### src/rtl/pc_pkg.sv
// Shared types and helpers for the program-counter sequencer and its return stack.
package pc_pkg;

  typedef enum logic [2:0] {
    OP_INC  = 3'd0,
    OP_JMP  = 3'd1,
    OP_BRA  = 3'd2,
    OP_CALL = 3'd3,
    OP_RET  = 3'd4
  } pc_op_e;

  // Sequential step: leaving the wrap limit returns to the reset address, otherwise +1 modulo 2**aw.
  function automatic logic [31:0] pc_seq(input logic [31:0] pc,
                                         input logic [31:0] limit,
                                         input logic [31:0] rst_addr,
                                         input int unsigned aw);
    logic [31:0] mask;
    mask = (32'd1 << aw) - 32'd1;
    return (pc == limit) ? rst_addr : ((pc + 32'd1) & mask);
  endfunction

endpackage

### src/rtl/pc_ret_stack.sv
// Return-address LIFO: one push or one pop per cycle, registered empty/full flags.
module pc_ret_stack
  import pc_pkg::*;
#(
  parameter int AW    = 6,
  parameter int DEPTH = 4
) (
  input  logic          clk,
  input  logic          rst_n,
  input  logic          push,
  input  logic          pop,
  input  logic [AW-1:0] din,
  output logic [AW-1:0] dout,
  output logic          empty,
  output logic          full
);

  localparam int SPW = $clog2(DEPTH + 1);
  localparam int IW  = (DEPTH > 1) ? $clog2(DEPTH) : 1;

  logic [AW-1:0]  mem [DEPTH];
  logic [SPW-1:0] sp;
  logic [SPW-1:0] sp_next;
  logic           do_push;
  logic           do_pop;

  assign do_push = push && !full;
  assign do_pop  = pop && !push && !empty;
  assign dout    = mem[IW'(sp - SPW'(1))];

  always_comb begin
    sp_next = sp;
    if (do_push) begin
      sp_next = sp + SPW'(1);
    end else if (do_pop) begin
      sp_next = sp - SPW'(1);
    end
  end

  always_ff @(posedge clk) begin
    if (!rst_n) begin
      sp    <= '0;
      empty <= 1'b1;
      full  <= 1'b0;
    end else begin
      sp    <= sp_next;
      empty <= (sp_next == '0);
      full  <= (sp_next == SPW'(DEPTH));
    end
  end

  // Storage is deliberately left out of reset; only the pointer defines what is valid.
  always_ff @(posedge clk) begin
    if (rst_n && do_push) begin
      mem[IW'(sp)] <= din;
    end
  end

endmodule

### src/rtl/pc_sequencer.sv
// Program-counter sequencer: step/jump/branch/call/return with programmable wrap limit.
module pc_sequencer
  import pc_pkg::*;
#(
  parameter int AW          = 6,
  parameter int STACK_DEPTH = 4,
  parameter int WRAP_LIMIT  = 2**AW - 1,
  parameter int RESET_ADDR  = 0
) (
  input  logic          CLK,
  input  logic          RST_N,
  input  logic          EN,
  input  logic [2:0]    OP,
  input  logic [AW-1:0] TARGET,
  input  logic [AW-1:0] OFFSET,
  input  logic          ERR_CLR,
  output logic [AW-1:0] PC_OUT,
  output logic          WRAP,
  output logic          STK_EMPTY,
  output logic          STK_FULL,
  output logic          STK_ERR
);

  localparam logic [AW-1:0] LIMIT  = AW'(WRAP_LIMIT);
  localparam logic [AW-1:0] RST_PC = AW'(RESET_ADDR);

  logic [AW-1:0] pc;
  logic [AW-1:0] seq_pc;
  logic [AW-1:0] tgt;
  logic [AW-1:0] nxt_pc;
  logic [AW-1:0] top;
  logic          nxt_wrap;
  logic          use_tgt;
  logic          step;
  logic          push;
  logic          pop;
  logic          err_set;

  assign seq_pc = AW'(pc_seq(32'(pc), 32'(WRAP_LIMIT), 32'(RESET_ADDR), AW));
  assign PC_OUT = pc;

  pc_ret_stack #(
    .AW    (AW),
    .DEPTH (STACK_DEPTH)
  ) u_stack (
    .clk   (CLK),
    .rst_n (RST_N),
    .push  (push),
    .pop   (pop),
    .din   (seq_pc),
    .dout  (top),
    .empty (STK_EMPTY),
    .full  (STK_FULL)
  );

  // Stack overflow/underflow degrades to a plain step; out-of-range targets fall back to the reset address.
  always_comb begin
    nxt_pc   = pc;
    nxt_wrap = 1'b0;
    tgt      = TARGET;
    use_tgt  = 1'b0;
    step     = 1'b0;
    push     = 1'b0;
    pop      = 1'b0;
    err_set  = 1'b0;
    if (EN) begin
      case (pc_op_e'(OP))
        OP_JMP: use_tgt = 1'b1;
        OP_BRA: begin
          tgt     = pc + OFFSET;
          use_tgt = 1'b1;
        end
        OP_CALL: begin
          if (!STK_FULL) begin
            push    = 1'b1;
            use_tgt = 1'b1;
          end else begin
            step    = 1'b1;
            err_set = 1'b1;
          end
        end
        OP_RET: begin
          if (!STK_EMPTY) begin
            pop    = 1'b1;
            nxt_pc = top;
          end else begin
            step    = 1'b1;
            err_set = 1'b1;
          end
        end
        default: step = 1'b1;
      endcase
      if (step) begin
        nxt_pc   = seq_pc;
        nxt_wrap = (pc == LIMIT);
      end
      if (use_tgt) begin
        if (tgt > LIMIT) begin
          nxt_pc   = RST_PC;
          nxt_wrap = 1'b1;
        end else begin
          nxt_pc = tgt;
        end
      end
    end
  end

  always_ff @(posedge CLK) begin
    if (!RST_N) begin
      pc      <= RST_PC;
      WRAP    <= 1'b0;
      STK_ERR <= 1'b0;
    end else begin
      pc   <= nxt_pc;
      WRAP <= nxt_wrap;
      if (err_set) begin
        STK_ERR <= 1'b1;
      end else if (ERR_CLR) begin
        STK_ERR <= 1'b0;
      end
    end
  end

endmodule

### config.mk
export PLATFORM = ihp-sg13g2
export DESIGN_NAME = pc_sequencer
export DESIGN_NICKNAME = d
export VERILOG_FILES = /design/src/rtl/pc_pkg.sv /design/src/rtl/pc_ret_stack.sv /design/src/rtl/pc_sequencer.sv
export SDC_FILE = /design/constraint.sdc
export NUM_CORES = 1
export LEC_CHECK = 0
export ABC_CLOCK_PERIOD_IN_PS = 1570
export CAP_MARGIN = 25
export CORE_ASPECT_RATIO = 0.8
export CORE_MARGIN = 25
export CORE_UTILIZATION = 35
export CTS_CLUSTER_SIZE = 6
export DETAILED_ROUTE_END_ITERATION = 6
export DONT_BUFFER_PORTS = 1
export GPL_TIMING_DRIVEN = 0
export PLACE_DENSITY_LB_ADDON = 0.15
export SYNTH_ARGS = -nofsm -noshare
export SYNTH_HDL_FRONTEND = slang
export SYNTH_HIERARCHICAL = 1
export SYNTH_SLANG_ARGS = --single-unit
### constraint.sdc
create_clock -name CLK -period 1.57 [get_ports CLK]
set_clock_uncertainty 0.15 [all_clocks]
set_input_delay 0.2355 -clock CLK [delete_from_list [all_inputs] [get_ports CLK]]
set_output_delay 0.2355 -clock CLK [all_outputs]
set_load 0.02 [all_outputs]
==> flow_summary.yaml <==
clock_tree:
  cts_tree: "built"
  clock_tree.root_cell: "buf_4"
  tritoncts_num_sinks: 37
  cts-buffers-inserted: 9
  worst_skew_pair.late_latency_ns: 0.22
  cts-htree-levels: 3
  clk_transition_reported_paths_ns: 0.04
  clock_path_buffers: 2
power_and_ir_drop:
  max-vdd-ir-drop_mv: 4.00
  power_per_cell_area_nw_per_um2: 409
  total_power_uw: 2010
  p_leak_uw: 0.437
finish:
  areaGrowthSynthToFinish_pct: 16.0
  final_net_count: 324
  drive_above_1_share_pct: 14.1
  layout.core_utilization_pct: 42.5
  finalNonFillerCells: 306
  design_area_um2: 4910
  antenna_cells: 0
floorplan:
  start_util_pct: 36.6
  boundaryPins: 29
  die_w_um: 173
  die_height_um: 148
  fp-row-count: 25
  tapcell.inserted: 0
  die_area_um2: 25700
  floorplan.core_area_um2: 11600
grt:
  grt_start_max_net_pins: 10
  first_pass_grt_wire_length_um: 12600
  globalRouteOverflowTotal: 0
  gr-usage-all-layers_pct: 4.40
  grt_antenna_before_repair: 0
  grt_pass1_vias: 1892
timing:
  max_slew.worst_pin.slew_ns: 0.277
  timing.setup.tns_ns: 0
  timing.fmax_mhz: 667
  timing.final.max_slew_violations: 0
  drv_fanout: 0
  rsz0062_at_grt: "yes"
  final_hold_viol_count: 0
  finalSetupViolations: 0
  post-route-min-period_ns: 1.50
  slew-limit-headroom_pct: 89.0
  final_min_period_over_clock_period_pct: 95.5
synthesis:
  ys_types: 38
  synthesis.instances: 239
  synth_area_um2: 4230
  syn_area_per_cell_um2: 17.7
  synth.yosys.seq_area_share_pct: 42.8
  synth-seq-cells: 37
  synth.yosys.warnings: 4
place:
  post-place-cells: 282
  gp_congestion: 0.466
  placed_cell_area_um2: 4550
  port-buffer-count: 0
  dpl.hpwl_um: 6270
setup_path:
  critical_path_end_type: "flop"
  critical_path.max_fanout: 8
  worst-setup-path-type: "reg -> reg"
  crit_path_start_kind: "flop"
  cp.required_ns: 1.52
  critical_path_arrival_ns: 1.45
routing:
  vias: 1802
  detail_route.first_pass.iterations: 4
  avgViaCountPerCell: 5.89
  drtAntennaViolNets: 0
  routedWlPerCell_um: 26.7
  drt-total-wl_um: 8160
  detail_route.drc_violations: 0
  initial_drc_count: 68
worst_hold_path:
  worstHoldPathType: "in -> reg"
run:
  max-cap-violations: 0
status:
  run_status: "complete, no violations"
==> cells in the mapped netlist <==
cell type	n	area share (%)
a21o_1	1	0.30
a21o_2	1	0.34
a21oi_1	5	1.1
a221oi_1	4	1.4
a22oi_1	6	1.5
and2_1	10	2.1
and2_2	1	0.26
and3_1	4	1.2
and4_1	1	0.34
buf_1	2	0.34
buf_16	1	1.1
buf_2	5	1.1
buf_4	1	0.34
buf_8	1	0.56
dfrbpq_1	37	43
inv_1	10	1.3
mux2_1	28	12
mux2_2	1	0.47
mux4_1	6	5.4
nand2_1	11	1.9
nand2_2	1	0.26
nand2b_1	6	1.3
nand3_1	13	2.8
nand4_1	4	1.0
nor2_1	18	3.1
nor2_2	4	1.0
nor2b_1	4	0.86
nor2b_2	1	0.30
nor3_1	6	1.3
nor3_2	2	0.77
nor4_1	1	0.26
o21ai_1	15	3.2
or2_1	8	1.7
or3_1	4	1.2
or4_1	2	0.69
tiehi	2	0.34
xnor2_1	8	2.7
xor2_1	4	1.4
==> cell families after synthesis <==
logic type	after synthesis	share of synthesized area, %
compound gates	32	7.84
xor+xnor	12	4.11
buf+inv	20	4.67
flops	37	42.8
mux	35	17.9
other cells	2	0.343
simple gates	101	22.4
==> worst max-delay path, stage by stage (launching register included) <==
cell,delay [ns]
dfrbpq_2,0.23
buf_8,0.09
buf_4,0.09
a22oi_1,0.12
o21ai_1,0.13
a21o_2,0.17
a221oi_1,0.19
or4_1,0.14
nand3_1,0.07
==> through the flow <==
stage,setup slack [ns],hold WS [ns]
2_1_floorplan,0.0618,0.149
3_3_place_gp,-0.233,0.158
3_5_place_dp,-0.313,0.159
4_1_cts,-0.0225,0.0183
5_1_grt,-0.0952,0.0175
6_report,0.0705,0.0129
==> where the power goes <==
part / internal [µW] / total (µW) / switching (µW)
clock network: 216 / 438 / 222
registers: 1330 / 1360 / 31.3
logic: 104 / 206 / 102
==> final timing paths <==
check,cells after the start,startpoint,end,slack [ns]
max,8,PC_OUT[1]$_SDFFE_PN0P_,PC_OUT[5]$_SDFFE_PN0P_,0.07
min,2,RST_N,PC_OUT[0]$_SDFFE_PN0P_,0.01
max reg2reg,8,PC_OUT[1]$_SDFFE_PN0P_,PC_OUT[5]$_SDFFE_PN0P_,0.07
min reg2reg,1,u_stack/mem[1][3]$_DFFE_PP_,u_stack/mem[1][3]$_DFFE_PP_,0.17
==> routing by layer <==
| metal | vias to the layer above | routed length (µm) | share of wire, % | GRT usage, % |
|---|---|---|---|---|
| Metal1 | 976 | - | - | - |
| Metal2 | 818 | 4030 | 49 | 9.60 |
| Metal3 | 8 | 4120 | 50 | 8.12 |
| Metal4 | 0 | 14 | 0.17 | 0 |
| Metal5 | - | 0 | 0 | 0 |
==> registers in the layout (all words and copies together), names as in the netlist <==
signal and flops:
u_stack/empty 1, u_stack/mem 24, STK_ERR 1, PC_OUT 6, u_stack/sp 3, WRAP 1, u_stack/full 1
==> layout make-up <==
type                    instances  area (µm²)
clock buffers                   9         131
clock inverters                 3        16.3
inverters                      10        54.4
multi-input cells             180        2220
plain buffers                  10         143
flip-flops and latches         37        1820
fillers                       715        6650
tie cells                      37         269
repair buffers                 20         261
==> cells in the final DEF (no fill, tap or decap), types with 9 or more instances in the layout <==
| cell type | netlist | final |
|---|---|---|
| dfrbpq_1 | 37 | 34 |
| nand3_1 | 13 | 13 |
| inv_1 | 10 | 13 |
| buf_4 | 1 | 12 |
| mux2_1 | 28 | 28 |
| and2_1 | 10 | 10 |
| nor2_1 | 18 | 17 |
| o21ai_1 | 15 | 15 |
| nand2_1 | 11 | 9 |
| buf_1 | 2 | 12 |
| tiehi | 2 | 37 |
==> timing repair <==
action | in CTS | in global routing
gates resized for setup | 8 | 9
setup buffers | 4 | 7
endpoints found under the hold margin | 7 | 0
pin swaps | 8 | 12
hold buffers | 1 | 0
setup endpoints to repair | 22 | 33
Note: power is estimated with default switching activity, not from simulation.
